===== src/rtl/uart_cipher_bridge.sv =====
// Rolling-key XOR/additive byte cipher between the key/data UART receivers
// and the UART transmitter, with an output FIFO and a start/busy TX handshake.
module uart_cipher_bridge #(
    parameter int KEY_LEN    = 4,
    parameter int FIFO_DEPTH = 8
) (
    input  logic                          clk,
    input  logic                          rst,
    input  logic                          rx_valid,
    input  logic [7:0]                    rx_data,
    input  logic                          key_valid,
    input  logic [7:0]                    key_data,
    input  logic                          mode,
    input  logic                          decrypt,
    input  logic                          tx_busy,
    output logic                          tx_start,
    output logic [7:0]                    tx_data,
    output logic                          key_ready,
    output logic [$clog2(FIFO_DEPTH):0]   fifo_count,
    output logic                          overflow,
    output logic                          key_err,
    output logic                          active,
    output logic [7:0]                    disp_plain,
    output logic [7:0]                    disp_cipher
);
    localparam int KIW = (KEY_LEN > 1) ? $clog2(KEY_LEN) : 1;
    localparam int KCW = $clog2(KEY_LEN + 1);
    localparam int AW  = $clog2(FIFO_DEPTH);
    localparam int CW  = AW + 1;

    localparam logic [KCW-1:0] KFULL    = KCW'(KEY_LEN);
    localparam logic [KIW-1:0] KLAST    = KIW'(KEY_LEN - 1);
    localparam logic [CW-1:0]  FULL_CNT = CW'(FIFO_DEPTH);

    typedef enum logic [1:0] {IDLE, LAUNCH, WAIT_HI, WAIT_LO} state_t;

    state_t          state_q, state_d;
    logic [7:0]      key_mem_q [KEY_LEN];
    logic [7:0]      fifo_q [FIFO_DEPTH];
    logic [KCW-1:0]  kcnt_q, kcnt_d;
    logic [KIW-1:0]  kidx_q, kidx_d;
    logic            key_ready_q;
    logic [AW-1:0]   wr_ptr_q, rd_ptr_q;
    logic [CW-1:0]   fifo_count_q;
    logic            tx_start_q, overflow_q, key_err_q;
    logic [7:0]      tx_data_q, disp_plain_q, disp_cipher_q;

    logic            fifo_full, fifo_empty, accept, pop;
    logic [7:0]      k, c;

    assign fifo_full  = (fifo_count_q == FULL_CNT);
    assign fifo_empty = (fifo_count_q == '0);
    assign accept     = rx_valid && key_ready_q && !key_valid && !fifo_full;
    assign k          = key_mem_q[kidx_q];

    always_comb begin
        c = rx_data ^ k;
        if (mode) begin
            c = decrypt ? (rx_data - k) : (rx_data + k);
        end
    end

    // A key byte arriving on a complete key starts a fresh key at slot 0.
    always_comb begin
        kcnt_d = kcnt_q;
        kidx_d = kidx_q;
        if (key_valid) begin
            if (key_ready_q) begin
                kcnt_d = KCW'(1);
                kidx_d = '0;
            end else begin
                kcnt_d = kcnt_q + 1'b1;
            end
        end else if (accept) begin
            kidx_d = (kidx_q == KLAST) ? '0 : kidx_q + 1'b1;
        end
    end

    always_comb begin
        state_d = state_q;
        pop     = 1'b0;
        case (state_q)
            IDLE: begin
                if (!fifo_empty && !tx_busy) begin
                    pop     = 1'b1;
                    state_d = LAUNCH;
                end
            end
            LAUNCH:  state_d = WAIT_HI;
            WAIT_HI: if (tx_busy) state_d = WAIT_LO;
            WAIT_LO: if (!tx_busy) state_d = IDLE;
            default: state_d = IDLE;
        endcase
    end

    always_ff @(posedge clk) begin
        if (key_valid) begin
            key_mem_q[key_ready_q ? KIW'(0) : KIW'(kcnt_q)] <= key_data;
        end
        if (accept) begin
            fifo_q[wr_ptr_q] <= c;
        end
    end

    always_ff @(posedge clk) begin
        if (rst) begin
            state_q       <= IDLE;
            kcnt_q        <= '0;
            kidx_q        <= '0;
            key_ready_q   <= 1'b0;
            wr_ptr_q      <= '0;
            rd_ptr_q      <= '0;
            fifo_count_q  <= '0;
            tx_start_q    <= 1'b0;
            tx_data_q     <= '0;
            overflow_q    <= 1'b0;
            key_err_q     <= 1'b0;
            disp_plain_q  <= '0;
            disp_cipher_q <= '0;
        end else begin
            state_q      <= state_d;
            kcnt_q       <= kcnt_d;
            kidx_q       <= kidx_d;
            key_ready_q  <= (kcnt_d == KFULL);
            tx_start_q   <= (state_d == LAUNCH);
            fifo_count_q <= fifo_count_q + CW'(accept) - CW'(pop);
            if (accept) begin
                wr_ptr_q      <= wr_ptr_q + 1'b1;
                disp_plain_q  <= rx_data;
                disp_cipher_q <= c;
            end
            if (pop) begin
                rd_ptr_q  <= rd_ptr_q + 1'b1;
                tx_data_q <= fifo_q[rd_ptr_q];
            end
            if (rx_valid && (!key_ready_q || key_valid)) begin
                key_err_q <= 1'b1;
            end
            if (rx_valid && key_ready_q && !key_valid && fifo_full) begin
                overflow_q <= 1'b1;
            end
        end
    end

    assign tx_start    = tx_start_q;
    assign tx_data     = tx_data_q;
    assign key_ready   = key_ready_q;
    assign fifo_count  = fifo_count_q;
    assign overflow    = overflow_q;
    assign key_err     = key_err_q;
    assign disp_plain  = disp_plain_q;
    assign disp_cipher = disp_cipher_q;
    assign active      = !fifo_empty || (state_q != IDLE);

endmodule


===== config.mk =====
export PLATFORM = ihp-sg13g2
export DESIGN_NAME = uart_cipher_bridge
export DESIGN_NICKNAME = d
export VERILOG_FILES = /design/src/rtl/uart_cipher_bridge.sv
export SDC_FILE = /design/constraint.sdc
export NUM_CORES = 1
export LEC_CHECK = 0
export BUFFER_PORTS_ARGS = -buffer_cell sg13g2_buf_2
export CAP_MARGIN = 20
export CORE_MARGIN = 24
export CORE_UTILIZATION = 30
export DETAILED_ROUTE_END_ITERATION = 10
export PLACE_DENSITY = 0.55
export SLEW_MARGIN = 20
export SYNTH_ARGS = -nofsm -noshare
export SYNTH_HDL_FRONTEND = slang
export SYNTH_SLANG_ARGS = --single-unit

===== constraint.sdc =====
create_clock -name clk -period 2.37 [get_ports clk]
set_clock_uncertainty 0.05 [all_clocks]
set_input_delay 0.474 -clock clk [delete_from_list [all_inputs] [get_ports clk]]
set_output_delay 0.474 -clock clk [all_outputs]
set_load 0.01 [all_outputs]

===== ihp-sg13g2_excerpts/config.mk =====
# From ihp-sg13g2/config.mk (excerpt)
# The design's config.mk overrides what is set with ?=.
export DONT_USE_CELLS += \
sg13g2_lgcp_1 \
sg13g2_sighold \
sg13g2_slgcp_1 \
sg13g2_dfrbp_2
export CORE_MARGIN ?= 17.5
export PLACE_DENSITY ?= 0.65
export MIN_ROUTING_LAYER    ?= Metal2
export MAX_ROUTING_LAYER    ?= Metal5

===== ihp-sg13g2_excerpts/tech.lef =====
# From ihp-sg13g2/lef/sg13g2_tech.lef (excerpt)
LAYER Metal1
  TYPE ROUTING ;
  DIRECTION HORIZONTAL ;
  PITCH 0.42 ;
  WIDTH 0.16 ;
END Metal1
LAYER Metal2
  TYPE ROUTING ;
  DIRECTION VERTICAL ;
  PITCH 0.48 ;
  WIDTH 0.20 ;
END Metal2
LAYER Metal3
  TYPE ROUTING ;
  DIRECTION HORIZONTAL ;
  PITCH 0.42 ;
  WIDTH 0.20 ;
END Metal3
LAYER Metal4
  TYPE ROUTING ;
  DIRECTION VERTICAL ;
  PITCH 0.48 ;
  WIDTH 0.20 ;
END Metal4
LAYER Metal5
  TYPE ROUTING ;
  DIRECTION HORIZONTAL ;
  PITCH 0.42 ;
  WIDTH 0.20 ;
END Metal5
# From ihp-sg13g2/lef/sg13g2_stdcell.lef (excerpt)
SITE CoreSite
  CLASS CORE ;
  SIZE 0.48 BY 3.78 ;
END CoreSite

===== ihp-sg13g2_excerpts/setRC.tcl =====
# From ihp-sg13g2/setRC.tcl (excerpt)
# Resistance in kohm and capacitance in pF, per um of wire. Final timing uses extracted values instead.
set_layer_rc -layer Metal2 -resistance 2.53519E-03 -capacitance 1.69121E-04
set_layer_rc -layer Metal3 -resistance 1.54329E-03 -capacitance 1.82832E-04
set_layer_rc -layer Metal4 -resistance 6.31424E-04 -capacitance 1.66454E-04
set_layer_rc -layer Metal5 -resistance 6.84051E-04 -capacitance 8.57431E-05
set_wire_rc -signal -resistance 2.07259E-03 -capacitance 1.73072E-04
set_wire_rc -clock -resistance 2.48603E-03 -capacitance 1.44812E-04

===== ihp-sg13g2_excerpts/cells.lib =====
/* Parts of the Liberty data used for synthesis and timing (excerpt, values as in the source). It
   holds, for a selection of cell families, the type with the most total area after synthesis of the
   first run. Some cells of the worst setup path after layout of the first run are included. Some of
   that path's arcs have their delay table, in full. Everything else is left out. */
/* ihp-sg13g2/lib/sg13g2_stdcell_typ_1p20V_25C.lib */
library (sg13g2_stdcell_typ_1p20V_25C) {
  delay_model : table_lookup;
  capacitive_load_unit (1,pf);
  leakage_power_unit : "1pW";
  time_unit : "1ns";
  voltage_unit : "1V";
  nom_temperature : 25;
  nom_voltage : 1.2;
  operating_conditions (sg13g2_stdcell_typ_1p20V_25C) {
    process : 1;
    temperature : 25;
    voltage : 1.2;
  }
  lu_table_template (TIMING_DELAY_7x7ds1) {
    variable_1 : input_net_transition;
    variable_2 : total_output_net_capacitance;
  }
  cell (sg13g2_a21oi_1) {
    area : 9.072;
    cell_leakage_power : 114.477;
    pin (Y) {
      direction : "output";
      function : "!((A1*A2)+B1)";
    }
    pin (A1) {
      direction : "input";
      capacitance : 0.00301392;
      rise_capacitance : 0.00298592;
      fall_capacitance : 0.00304192;
    }
    pin (A2) {
      direction : "input";
      capacitance : 0.00304949;
      rise_capacitance : 0.00309582;
      fall_capacitance : 0.00300316;
    }
    pin (B1) {
      direction : "input";
      capacitance : 0.00287829;
      rise_capacitance : 0.0029488;
      fall_capacitance : 0.00280779;
    }
  }
  cell (sg13g2_and3_1) {
    area : 12.7008;
    pin (X) {
      direction : "output";
      function : "(A*B*C)";
      timing () {
        related_pin : "B";
        timing_sense : positive_unate;
        timing_type : combinational;
        cell_rise (TIMING_DELAY_7x7ds1) {
          index_1 ("0.0186, 0.0966, 0.174, 0.3294, 0.6408, 1.263, 2.5074");
          index_2 ("0.001, 0.0234, 0.039, 0.0648, 0.108, 0.18, 0.3");
          values ( \
            "0.0991048, 0.174572, 0.218677, 0.290269, 0.409874, 0.608918, 0.940411", \
            "0.129781, 0.205969, 0.250111, 0.321909, 0.441341, 0.640349, 0.971786", \
            "0.152556, 0.230409, 0.27465, 0.346648, 0.466386, 0.665333, 0.997062", \
            "0.186527, 0.267492, 0.311633, 0.383739, 0.503387, 0.701837, 1.03332", \
            "0.234867, 0.322889, 0.367178, 0.438386, 0.558913, 0.758174, 1.09012", \
            "0.300565, 0.402416, 0.448567, 0.520572, 0.640538, 0.838875, 1.17102", \
            "0.391261, 0.51569, 0.567002, 0.641074, 0.761564, 0.960369, 1.2917" \
          );
        }
      }
    }
    pin (A) {
      direction : "input";
      capacitance : 0.00253572;
      rise_capacitance : 0.0025286;
      fall_capacitance : 0.00254283;
    }
    pin (B) {
      direction : "input";
      capacitance : 0.00251441;
      rise_capacitance : 0.00255653;
      fall_capacitance : 0.00247229;
    }
    pin (C) {
      direction : "input";
      capacitance : 0.00252248;
      rise_capacitance : 0.00257661;
      fall_capacitance : 0.00246835;
    }
  }
  cell (sg13g2_dfrbpq_1) {
    area : 48.9888;
    cell_leakage_power : 510.516;
    pin (Q) {
      direction : "output";
      function : "IQ";
    }
    pin (CLK) {
      direction : "input";
      capacitance : 0.00276968;
      rise_capacitance : 0.00296935;
      fall_capacitance : 0.00253673;
    }
    pin (D) {
      direction : "input";
      capacitance : 0.00141962;
      rise_capacitance : 0.00140953;
      fall_capacitance : 0.00142972;
    }
    pin (RESET_B) {
      direction : "input";
      capacitance : 0.00508666;
      rise_capacitance : 0.00509659;
      fall_capacitance : 0.00507838;
    }
    ff (IQ,IQN) {
      clear : "RESET_B'";
      clocked_on : "CLK";
      next_state : "D";
    }
  }
  cell (sg13g2_mux4_1) {
    area : 38.1024;
    cell_leakage_power : 464.975;
    pin (X) {
      direction : "output";
      function : "(A0*(!S0*!S1))+(A1*(S0*!S1))+(A2*(!S0*S1))+(A3*(S0*S1))";
    }
    pin (A0) {
      direction : "input";
      capacitance : 0.0027824;
      rise_capacitance : 0.00282588;
      fall_capacitance : 0.00273892;
    }
    pin (A1) {
      direction : "input";
      capacitance : 0.00275974;
      rise_capacitance : 0.00280055;
      fall_capacitance : 0.00271894;
    }
    pin (A2) {
      direction : "input";
      capacitance : 0.00278105;
      rise_capacitance : 0.0028228;
      fall_capacitance : 0.0027393;
    }
    pin (A3) {
      direction : "input";
      capacitance : 0.00284281;
      rise_capacitance : 0.00288339;
      fall_capacitance : 0.00280222;
    }
    pin (S0) {
      direction : "input";
      capacitance : 0.00824878;
      rise_capacitance : 0.00983066;
      fall_capacitance : 0.0066669;
    }
    pin (S1) {
      direction : "input";
      capacitance : 0.00501805;
      rise_capacitance : 0.0050733;
      fall_capacitance : 0.0049628;
    }
  }
  cell (sg13g2_nand2_1) {
    area : 7.2576;
    cell_leakage_power : 81.2456;
    pin (Y) {
      direction : "output";
      function : "!(A*B)";
    }
    pin (A) {
      direction : "input";
      capacitance : 0.00288593;
      rise_capacitance : 0.00292764;
      fall_capacitance : 0.00284422;
    }
    pin (B) {
      direction : "input";
      capacitance : 0.00297812;
      rise_capacitance : 0.00309603;
      fall_capacitance : 0.0028602;
    }
  }
  cell (sg13g2_o21ai_1) {
    area : 9.072;
    cell_leakage_power : 126.64;
    pin (Y) {
      direction : "output";
      function : "!((A1+A2)*B1)";
    }
    pin (A1) {
      direction : "input";
      capacitance : 0.00337155;
      rise_capacitance : 0.00346418;
      fall_capacitance : 0.00327892;
    }
    pin (A2) {
      direction : "input";
      capacitance : 0.0033406;
      rise_capacitance : 0.00352754;
      fall_capacitance : 0.00315366;
    }
    pin (B1) {
      direction : "input";
      capacitance : 0.00320963;
      rise_capacitance : 0.00329962;
      fall_capacitance : 0.00311964;
    }
  }
  cell (sg13g2_xor2_1) {
    area : 14.5152;
    pin (X) {
      direction : "output";
      function : "(A^B)";
      timing () {
        related_pin : "B";
        timing_sense : non_unate;
        timing_type : combinational;
        cell_fall (TIMING_DELAY_7x7ds1) {
          index_1 ("0.0186, 0.0966, 0.174, 0.3294, 0.6408, 1.263, 2.5074");
          index_2 ("0.001, 0.0234, 0.039, 0.0648, 0.108, 0.18, 0.3");
          values ( \
            "0.0390439, 0.134151, 0.198205, 0.303748, 0.480365, 0.773857, 1.26301", \
            "0.0684126, 0.17613, 0.240803, 0.346388, 0.522808, 0.816893, 1.30572", \
            "0.0867431, 0.213214, 0.281447, 0.388427, 0.564772, 0.858433, 1.34786", \
            "0.112062, 0.271723, 0.351199, 0.467295, 0.648004, 0.941623, 1.43073", \
            "0.147339, 0.359064, 0.459297, 0.598626, 0.801712, 1.10883, 1.59943", \
            "0.194701, 0.483622, 0.61506, 0.7963, 1.04607, 1.40215, 1.92881", \
            "0.256981, 0.650146, 0.832873, 1.07507, 1.40595, 1.85558, 2.48411" \
          );
        }
      }
    }
    pin (A) {
      direction : "input";
      capacitance : 0.00574527;
      rise_capacitance : 0.00581365;
      fall_capacitance : 0.00567688;
    }
    pin (B) {
      direction : "input";
      capacitance : 0.00513561;
      rise_capacitance : 0.00521677;
      fall_capacitance : 0.00505445;
    }
  }
}

== The excerpt's cells in the synthesized netlist of the first run ==
{| class="wikitable"
|+ Cells by type
! cell type !! count !! area (um^2)
|-
| dfrbpq_1 || 143 || 7005.4
|-
| mux4_1 || 24 || 914.5
|-
| nand2_1 || 103 || 747.5
|-
| o21ai_1 || 81 || 734.8
|-
| a21oi_1 || 47 || 426.4
|-
| xor2_1 || 8 || 116.1
|-
| and3_1 || 3 || 38.1
|-
| types not in the excerpt (32) || 275 || 3106.1
|-
| all cells || 684 || 13088.9
|}

== Slew, load and delay along the final worst setup path of the first run ==
With extracted wires. A load is pins plus wire; the timer also models wire resistance, so a delay can differ from the table's value at that load.

* Path type: register to register
* Launch clock arrival: 0.3665 ns

{| class="wikitable"
|+ Arcs
! cell type !! timing arc !! edges !! wire delay to the input (ns) !! slew at the input (ns) !! fanout !! load (pF) !! arc delay (ns) !! arrival at the output (ns)
|-
| dfrbpq_2 || CLK -> Q || rise -> rise || 0.0000 || 0.0259 || 4 || 0.0370 || 0.2270 || 0.5935
|-
| mux4_1 || S0 -> X || rise -> fall || 0.0005 || 0.0853 || 3 || 0.0173 || 0.2872 || 0.8813
|-
| o21ai_1 || A1 -> Y || fall -> rise || 0.0002 || 0.0838 || 2 || 0.0098 || 0.1538 || 1.0353
|-
| xor2_1 || B -> X || rise -> fall || 0.0001 || 0.1328 || 2 || 0.0066 || 0.1059 || 1.1412
|-
| a221oi_1 || B2 -> Y || fall -> rise || 0.0000 || 0.0745 || 2 || 0.0099 || 0.2078 || 1.3491
|-
| nand3_1 || A -> Y || rise -> fall || 0.0001 || 0.1864 || 2 || 0.0099 || 0.1549 || 1.5040
|-
| a221oi_1 || B2 -> Y || fall -> rise || 0.0001 || 0.1251 || 2 || 0.0072 || 0.2001 || 1.7042
|-
| buf_1 || A -> X || rise -> rise || 0.0001 || 0.1589 || 2 || 0.0075 || 0.1192 || 1.8235
|-
| and3_1 || B -> X || rise -> rise || 0.0001 || 0.0438 || 1 || 0.0049 || 0.1223 || 1.9458
|-
| o21ai_1 || A2 -> Y || rise -> fall || 0.0000 || 0.0391 || 1 || 0.0057 || 0.0658 || 2.0117
|-
| xnor2_1 || B -> Y || fall -> fall || 0.0000 || 0.0618 || 2 || 0.0156 || 0.1497 || 2.1614
|-
| buf_8 || A -> X || fall -> fall || 0.0002 || 0.1114 || 8 || 0.0393 || 0.1184 || 2.2801
|-
| o21ai_1 || A1 -> Y || fall -> rise || 0.0010 || 0.0322 || 1 || 0.0034 || 0.0883 || 2.3694
|}

* Data arrival time: 2.3695 ns
* Required time: 2.5524 ns
* Slack: 0.1829 ns

==> results of run 1 <==
-- synth_stat cells, drive strengths merged --
library cell / count
a21o: 1
a21oi: 47
a221oi: 4
a22oi: 4
and2: 5
and3: 3
and4: 2
buf: 61
dfrbpq: 143
inv: 10
mux2: 36
mux4: 24
nand2: 104
nand2b: 11
nand3: 16
nand3b: 7
nand4: 1
nor2: 51
nor2b: 19
nor3: 12
nor4: 2
o21ai: 81
or2: 7
or3: 2
or4: 1
tiehi: 1
xnor2: 21
xor2: 8
-- metal layers --
metal	part of all wire	track usage	up-vias
Metal5	0	0	-
Metal4	0.013	0	0
Metal3	0.45	0.07857	37
Metal2	0.54	0.1164	2311
Metal1	-	-	2887
-- stage by stage --
stage	setup TNS, ns	power (W)	utilization	hold slack (ns)
after CTS	0	0.007671	0.3772	0.2177
after global placement	0	0.004745	0.3396	0.2206
final	0	0.007631	0.3791	0.2307
after global routing	-0.01580	0.007929	0.3791	0.2253
after detailed placement	-0.1210	0.004746	0.3396	0.2255
after floorplan	0	0.004480	-	0.2121
-- cell families (layout without fill, tap and decap cells) --
group	count (synthesis)	count (layout)	share of synthesized area
and+or+nand+nor	243	243	0.1550
DFF	143	143	0.5352
AOI/OAI and AO/OA	137	137	0.09744
buffers and inverters	71	209	0.05975
muxes	60	60	0.1199
xor gates and xnor gates	29	29	0.03216
other	1	143	0.0005545
-- worst register-to-register path, stage by stage (launching register included) --
cell,delay (ns)
dfrbpq_2,0.23
mux4_1,0.29
o21ai_1,0.15
xor2_1,0.11
a221oi_1,0.21
nand3_1,0.15
a221oi_1,0.20
buf_1,0.12
and3_1,0.12
o21ai_1,0.07
xnor2_1,0.15
buf_8,0.12
o21ai_1,0.09
-- placed cells by master, fill, tap and decap left out, types with 35 or more instances in the layout --
cell        n
dfrbpq_1  141
mux2_1     35
buf_8      37
nor2_1     51
a21oi_1    47
tiehi     143
o21ai_1    81
buf_2      59
buf_1      69
nand2_1   103
-- power groups by stage --
stage,clock network [W],logic (W),registers [W]
detailed placement,0,0.00100,0.00374
global route,0.00305,0.00114,0.00374
floorplan,0,0.000787,0.00369
CTS,0.00294,0.00101,0.00372
finish,0.00289,0.00103,0.00371
global placement,0,0.00100,0.00374
-- sequential cells by signal, summed over array words and instances (netlist names), 2 cells and up, named ones only --
signal and flops:
kcnt_q 3, state_q 2, kidx_q 2, rd_ptr_q 3, key_mem_q 32, fifo_count 4
tx_data 8, disp_cipher 8, disp_plain 8, fifo_q 64, wr_ptr_q 3
-- final cells by class --
cell class              count  area, um^2  share of cell area
clock buffers              49        1504             0.09309
clock inverters            15       81.65            0.005053
inverters                  10       56.25            0.003481
multi-input cells         469        5294              0.3277
flip-flops and latches    143        7009              0.4338
tie cells                 143        1038             0.06423
repair buffers            135        1174             0.07266
-- final timing paths --
| kind | slack [ns] | cells past startpoint | to | from |
|---|---|---|---|---|
| max | 0.18 | 12 | fifo_q[5][6] | flop |
| min | 0.23 | 2 | key_err | key_err |
| max reg2reg | 0.18 | 12 | fifo_q[5][6] | flop |
| min reg2reg | 0.23 | 2 | key_err | key_err |
-- repair_timing --
action                     in CTS  in global routing
resized for setup               2                  7
setup buffers                   1                  7
setup endpoints to repair      16                 32
hold buffers                    0                  0
pin swaps                       1                  9
==> impl_metrics.toml, run 1 <==
[detailed_routing]
antenna_left = 0
first_pass_iters = 4
drt_iter0_markers = 224
avgRoutedWirePerCell_um = 23.86
wl_um = 23000
metal2Wirelength_um = 12380
drc = 0
wl_metal3_um = 10320
avgViaCountPerCell = 5.430
num_vias = 5235
wl_metal4_um = 303

[timing]
fin_crit_ns = 2.187
slew_viol_final = 0
fin_crit_sh = 0.9228
finalHoldViolations = 0
fmax_ghz = 0.4572
timing.final.ws_setup_ns = 0.1829
max_slew_margin = 0.7610
rsz0062_at_grt = "yes"
worst_pin_slew_ns = 0.5992
drv_fanout = 1
setup_viol = 0

[setup_path]
crit_top_cell = "o21ai_1"
cp.arrival_ns = 2.37
cp.required_ns = 2.55
cp_max_fo = 8
endpoint_kind = "flop"
cpMaxStageDelayCell = "mux4_1"
crit_family = "compound AO/OA/AOI/OAI gates"
cp-start-kind = "flop"
crit_chain = "mux4_1 -> o21ai_1 -> xor2_1 -> a221oi_1 -> nand3_1 -> a221oi_1 -> buf_1 -> and3_1 -> o21ai_1 -> xnor2_1 -> buf_8 -> o21ai_1"
worstSetupPathType = "reg -> reg"
slowest_delay_ns = 0.29
crit_buf_inv = 2

[yosys]
post-synth-top-area-cell = "dfrbpq_1"
ys_types = 39
synth.top_cell.area_share = 0.5352
yosysSeqAreaShare = 0.5352
syn_inst = 684
synth-seq-cells = 143
synth.avg_cell_area_um2 = 19.14
synthTopCellsByArea = "dfrbpq_1 (54%), mux4_1 (7.0%), nand2_1 (5.7%)"
synth_area_mm2 = 0.01309
yosysWarnings = 1

[global_route]
grt-ovfl-total = 0
antenna_found_initial = 0
grt_max_degree = 17
grt_pass1_vias = 5520
track_usage = 0.04782
grt_pass1_wl_um = 36490

[placement]
dp_hpwl_um = 17500
dp_slack_ns = -0.03003
place_area_mm2 = 0.01448
numPortBuffers = 55
place_congestion = 0.4934
dp.cells = 892

[clock_network]
cts_tree = "built"
numCtsBuffers = 49
cts.clk_slew.worst_paths_ns = 0.03
cts-root-buf = "buf_8"
cts_max_path_buffers = 3
clk_latency_ns = 0.37
htreeDepth = 5
clock_sinks = 143

[pwr]
clkPwrFrac = 0.379
p_leak_nw = 1737
power_frac_seq = 0.486
pwr-share-comb = 0.135
vdd_drop_max_mv = 5.891
switching_power_w = 0.001466
intPower_w = 0.006164
p_per_area_mw_per_mm2 = 472.3
p_sw_frac = 0.1921

[die]
io_pins = 56
initial_core_util = 0.3071
die_x_um = 256.9
core-area_mm2 = 0.04262
nWellTaps = 0
die-area_mm2 = 0.06599
rows = 54
die_h_um = 256.9

[final_layout]
fin_cells = 964
nFillCells = 2697
area_growth_pct = 23.44
nets = 974
fin_area_mm2 = 0.01616
drive_above_1_share = 0.1317
insertedDiodeCount = 0

[run_status]
status = "finished, violations left"
violations = "max-fanout violations"

[worst_hold_path]
hp-class = "reg -> reg"

[flow_run]
max-cap-violations = 0
No activity file was read; power rests on OpenSTA's default activity.
==> run 2, diff against run 1 <==
--- a/config.mk
+++ b/config.mk
@@ -5,12 +5,12 @@
 export SDC_FILE = /design/constraint.sdc
 export NUM_CORES = 1
 export LEC_CHECK = 0
-export BUFFER_PORTS_ARGS = -buffer_cell sg13g2_buf_2
 export CAP_MARGIN = 20
 export CORE_MARGIN = 24
 export CORE_UTILIZATION = 30
 export DETAILED_ROUTE_END_ITERATION = 10
-export PLACE_DENSITY = 0.55
+export DONT_BUFFER_PORTS = 1
+export PLACE_DENSITY = 0.53
 export SLEW_MARGIN = 20
 export SYNTH_ARGS = -nofsm -noshare
 export SYNTH_HDL_FRONTEND = slang
==> run 2 against run 1 <==
  * The run still ends with max-fanout violations unresolved
  * Via count decreased by 3.1%
  * Critical path type unchanged
  * Critical endpoint is now fifo_q[3][7]
  * Non-clock buffer count is 72 lower
  * Highest routed layer is now Metal5
  * Combinational power decreased by 12%
  * Power decreased by 1.2%
  * Clock-buffer cell count stayed put
  * Register-to-register slack worse by 0.05 ns
  * Worst hold slack got worse by 0.12 ns
==> impl_metrics.toml, run 2 (synthesis results as in run 1) <==
[timing]
rsz0062_at_grt = "no"
finalHoldViolations = 0
worst_pin_slew_ns = 0.6055
fin_crit_ns = 2.235
max_slew_margin = 0.7585
fin_tns_setup_ns = 0
setup_viol = 0
slew_viol_final = 0
fmax_ghz = 0.4475
drv_fanout = 1
fin_crit_sh = 0.9429

[clock_network]
clk_latency_ns = 0.37
clock_sinks = 143
numCtsBuffers = 49
htreeDepth = 5
cts-root-buf = "buf_8"
cts_max_path_buffers = 3
cts_tree = "built"
cts_hold_buf = 0
cts.clk_slew.worst_paths_ns = 0.03

[global_route]
grt-ovfl-total = 0
grt_pass1_wl_um = 35590
grt_max_degree = 48
antenna_found_initial = 0
track_usage = 0.04750
grt_pass1_vias = 5258

[detailed_routing]
wl_metal4_um = 206
metal2Wirelength_um = 12560
drc = 0
drt_iter0_markers = 265
wl_um = 23040
highest_layer = "Metal5"
wl_metal3_um = 10250
antenna_left = 0
num_vias = 5071
avgViaCountPerCell = 5.685
avgRoutedWirePerCell_um = 25.83
first_pass_iters = 4

[die]
io_pins = 56
initial_core_util = 0.3071
die_x_um = 256.9
die-area_mm2 = 0.06599
nWellTaps = 0
die_h_um = 256.9
rows = 54
core-area_mm2 = 0.04262

[final_layout]
layout_common_cells = "tiehi (143), dfrbpq_1 (141), nand2_1 (103)"
fin_area_mm2 = 0.01548
nets = 902
reg_top3 = "fifo_q: 64 flops, key_mem_q: 32 flops"
top_register = "fifo_q"
final_core_utilization = 0.3632
insertedDiodeCount = 0
mostFrequentLayoutCell = "tiehi"
largest_reg_flops = 64
fin_cells = 892
area_growth_pct = 18.26
drive_above_1_share = 0.07848

[run_status]
status = "finished, violations left"
violations = "max-fanout violations"

[flow_run]
max-cap-violations = 0

[setup_path]
cp_max_fo = 8
endpoint_kind = "flop"
cpMaxStageDelayCell = "mux4_1"
cp.required_ns = 2.56
crit_chain = "buf_2 -> mux4_1 -> buf_4 -> xor2_1 -> a221oi_1 -> nand3_1 -> a221oi_1 -> a22oi_1 -> nor4_2 -> xnor2_1 -> buf_4 -> o21ai_1"
crit_buf_inv = 3
slowest_delay_ns = 0.26
worstSetupPathType = "reg -> reg"
cp.arrival_ns = 2.42
cp-start-kind = "flop"
crit_family = "compound AO/OA/AOI/OAI gates"

[placement]
numPortBuffers = 0
dp_hpwl_um = 17080
dp.cells = 824
place_congestion = 0.4807
place_area_mm2 = 0.01384

[worst_hold_path]
hp-class = "in -> reg"
hold_start = "rst"

[pwr]
vdd_drop_max_mv = 4.252
p_leak_nw = 1775
p_per_area_mw_per_mm2 = 487.0
==> run 2: cell count changes in the layout (fill, tap and decap cells not counted), sizes merged <==
cell and delta:
buf -72
==> run 2: final cells by class <==
type	instances	area (um^2)
clock buffer	49	1504
clock inverter	15	81.65
fill	2711	27140
inverter	10	56.25
multi-input combinational	469	5294
sequential	143	7009
tie	143	1038
timing repair buffer	63	495.3
==> run 2: where the power goes <==
group	internal [W]	switching, W
Sequential	0.00360	0.000121
Clock	0.00202	0.000887
Combinational	0.000483	0.000427
Total	0.00610	0.00143
==> run 2: layer usage <==
metal | vias up | track usage
Metal1 | 2748 | -
Metal2 | 2269 | 0.1150
Metal3 | 50 | 0.07857
Metal4 | 4 | 0
Metal5 | - | 0
==> run 2: stage by stage <==
| step | setup slack, ns | hold WS [ns] | power (W) |
|---|---|---|---|
| 2_1_floorplan | 0.08505 | 0.2121 | 0.004480 |
| 3_3_place_gp | 0.06687 | 0.2215 | 0.004646 |
| 3_5_place_dp | 0.007166 | 0.2253 | 0.004648 |
| 4_1_cts | 0.003074 | 0.09966 | 0.007582 |
| 5_1_grt | 0.0004554 | 0.07904 | 0.007836 |
| 6_report | 0.1352 | 0.1123 | 0.007538 |
==> run 2: what timing repair did <==
action                                  in CTS  in global routing
setup buffers                                0                  4
endpoints found under the setup margin       0                 32
resized for setup                            0                  7
==> run 2: worst paths after layout <==
check                                     to  slack [ns]  cells past startpoint
worst max register to register  fifo_q[3][7]        0.14                     12
worst min register to register  fifo_q[5][0]        0.23                      2
worst max-delay path            fifo_q[3][7]        0.14                     12
worst min-delay path               kidx_q[1]        0.11                      1
==> run 2: worst reg2reg max path: stages, from the launching register on <==
cell and delay [ns]:
dfrbpq_2 0.23, buf_2 0.13, mux4_1 0.26, buf_4 0.10, xor2_1 0.11, a221oi_1 0.18, nand3_1 0.15, a221oi_1 0.21
a22oi_1 0.13, nor4_2 0.22, xnor2_1 0.14, buf_4 0.15, o21ai_1 0.07
==> run 3, diff against run 2 <==
--- a/config.mk
+++ b/config.mk
@@ -6,7 +6,7 @@
 export NUM_CORES = 1
 export LEC_CHECK = 0
 export CAP_MARGIN = 20
-export CORE_MARGIN = 24
+export CORE_MARGIN = 20
 export CORE_UTILIZATION = 30
 export DETAILED_ROUTE_END_ITERATION = 10
 export DONT_BUFFER_PORTS = 1
==> run 3 against run 2 <==
  * Critical path depth fell by 1
  * Utilization rose by 0.25 points
  * Sequential share of layout area is 0.21 points lower
  * Die area decreased by 6.1%
  * First-iteration DRC count fell by 26%
  * Routed wire length is 0.86% lower
  * Global-route usage up 0.29 points
  * The run still ends with max-fanout violations unresolved
  * Clock power about the same
  * Worst hold slack improved by 0.0066 ns
==> impl_metrics.toml, run 3 (synthesis results as in run 1) <==
[setup_path]
cp.arrival_ns = 2.40
cp.depth = 11
rr_endpoint = "fifo_q[4][7]"
r2r_cells = 11
slowest_delay_ns = 0.29
crit_chain = "mux4_1 -> o21ai_1 -> xor2_1 -> a221oi_1 -> nand3_1 -> a221oi_1 -> a22oi_1 -> nor4_2 -> xnor2_1 -> buf_2 -> o21ai_1"
crit_buf_inv = 1
worstSetupPathType = "reg -> reg"
cp-start-kind = "flop"
cp.required_ns = 2.56
rrSetupSlack_ns = 0.17
crit_family = "compound AO/OA/AOI/OAI gates"
endpoint_kind = "flop"
cp_max_fo = 8
cpMaxStageDelayCell = "mux4_1"

[global_route]
grt-ovfl-total = 0
grt_pass1_vias = 5189
antenna_found_initial = 0
grt_pass1_wl_um = 35680
grt_max_degree = 48
track_usage = 0.05040

[timing]
timing.final.ws_setup_ns = 0.1658
finalHoldViolations = 0
worst_pin_slew_ns = 0.5731
max_slew_margin = 0.7714
setup_viol = 0
fin_crit_ns = 2.204
slew_viol_final = 0
rsz0062_at_grt = "yes"
fmax_ghz = 0.4537
drv_fanout = 1
fin_crit_sh = 0.9300

[worst_hold_path]
hp-class = "in -> reg"
hold_depth = 1
hold-path-endpoint = "state_q[0]"
hold_start = "rst"

[run_status]
status = "finished, violations left"
violations = "max-fanout violations"

[detailed_routing]
drc = 0
num_vias = 4996
drt_iter0_markers = 197
wl_um = 22840
avgRoutedWirePerCell_um = 25.52
avgViaCountPerCell = 5.582
antenna_left = 0
wl_metal3_um = 10530
wl_metal4_um = 199
metal2Wirelength_um = 12110
first_pass_iters = 4

[die]
die_x_um = 248.9
core-area_mm2 = 0.04252
die-area_mm2 = 0.06194
die_h_um = 248.9
io_pins = 56
nWellTaps = 0
initial_core_util = 0.3078
rows = 54

[final_layout]
drive_above_1_share = 0.07933
top_register = "fifo_q"
reg_top3 = "fifo_q: 64 flops, key_mem_q: 32 flops"
largest_reg_flops = 64
nets = 905
area_growth_pct = 18.80
insertedDiodeCount = 0
mostFrequentLayoutCell = "tiehi"
fin_area_mm2 = 0.01555
layout_common_cells = "tiehi (143), dfrbpq_1 (141), nand2_1 (103)"

[placement]
dp_slack_ns = 0.003606
dp_hpwl_um = 17230
place_area_mm2 = 0.01387
numPortBuffers = 0
place_congestion = 0.4933

[pwr]
switching_power_w = 0.001457
pwr-share-comb = 0.126
p_leak_nw = 1772
fin_total_pwr_w = 0.007590
p_per_area_mw_per_mm2 = 488.1
vdd_drop_max_mv = 5.435
clkPwrFrac = 0.383
intPower_w = 0.006131
p_sw_frac = 0.1920
power_frac_seq = 0.491

[clock_network]
cts_max_path_buffers = 3
clock_sinks = 143
numCtsBuffers = 49
clk_latency_ns = 0.37
cts_tree = "built"
cts-root-buf = "buf_8"
htreeDepth = 5
cts.clk_slew.worst_paths_ns = 0.03
cts_hold_buf = 0

[flow_run]
max-cap-violations = 0
-- run 3: timing repair --
action,CTS,global route
setup endpoints to repair,16,32
pin swaps,0,9
setup buffers,1,8
gates resized for setup,0,6
-- run 3: cell type report --
class | instances | area [um^2]
Timing Repair Buffer | 66 | 566.1
Sequential cell | 143 | 7009
Clock buffer | 49 | 1504
Inverter | 10 | 56.25
Fill cell | 2658 | 26970
Clock inverter | 15 | 81.65
Multi-Input combinational cell | 469 | 5294
Tie cell | 143 | 1038
-- run 3: worst max path at each step --
stage	start	endpoint	slack (ns)
finish	flop	fifo_q[4][7]	0.17
global route	flop	fifo_q[7][6]	-0.02
CTS	flop	fifo_q[1][7]	0.009
detailed placement	flop	fifo_q[1][7]	0.004
global placement	flop	fifo_q[5][7]	0.06
floorplan	flop	fifo_q[1][7]	0.09
-- run 3: metrics by stage --
stage | hold slack [ns] | setup TNS [ns] | instances | utilization
6_report | 0.1189 | 0 | 895 | 0.3657
5_1_grt | 0.09866 | -0.1039 | 895 | 0.3657
4_1_cts | 0.1068 | 0 | 887 | 0.3638
3_5_place_dp | 0.2257 | 0 | 822 | 0.3263
3_3_place_gp | 0.2210 | 0 | 822 | 0.3263
2_1_floorplan | 0.2121 | 0 | 826 | -
-- run 3: layer usage --
layer   global-route usage  share of wire
Metal2              0.1204           0.53
Metal3             0.08484           0.46
Metal4                   0         0.0087
Metal5                   0              0
-- run 3: power groups by stage --
stage | combinational (W) | clock [W] | sequential, W
4_1_cts | 0.000951 | 0.00295 | 0.00373
6_report | 0.000955 | 0.00291 | 0.00372
3_3_place_gp | 0.000943 | 0 | 0.00376
2_1_floorplan | 0.000787 | 0 | 0.00369
3_5_place_dp | 0.000946 | 0 | 0.00376
5_1_grt | 0.00105 | 0.00307 | 0.00375
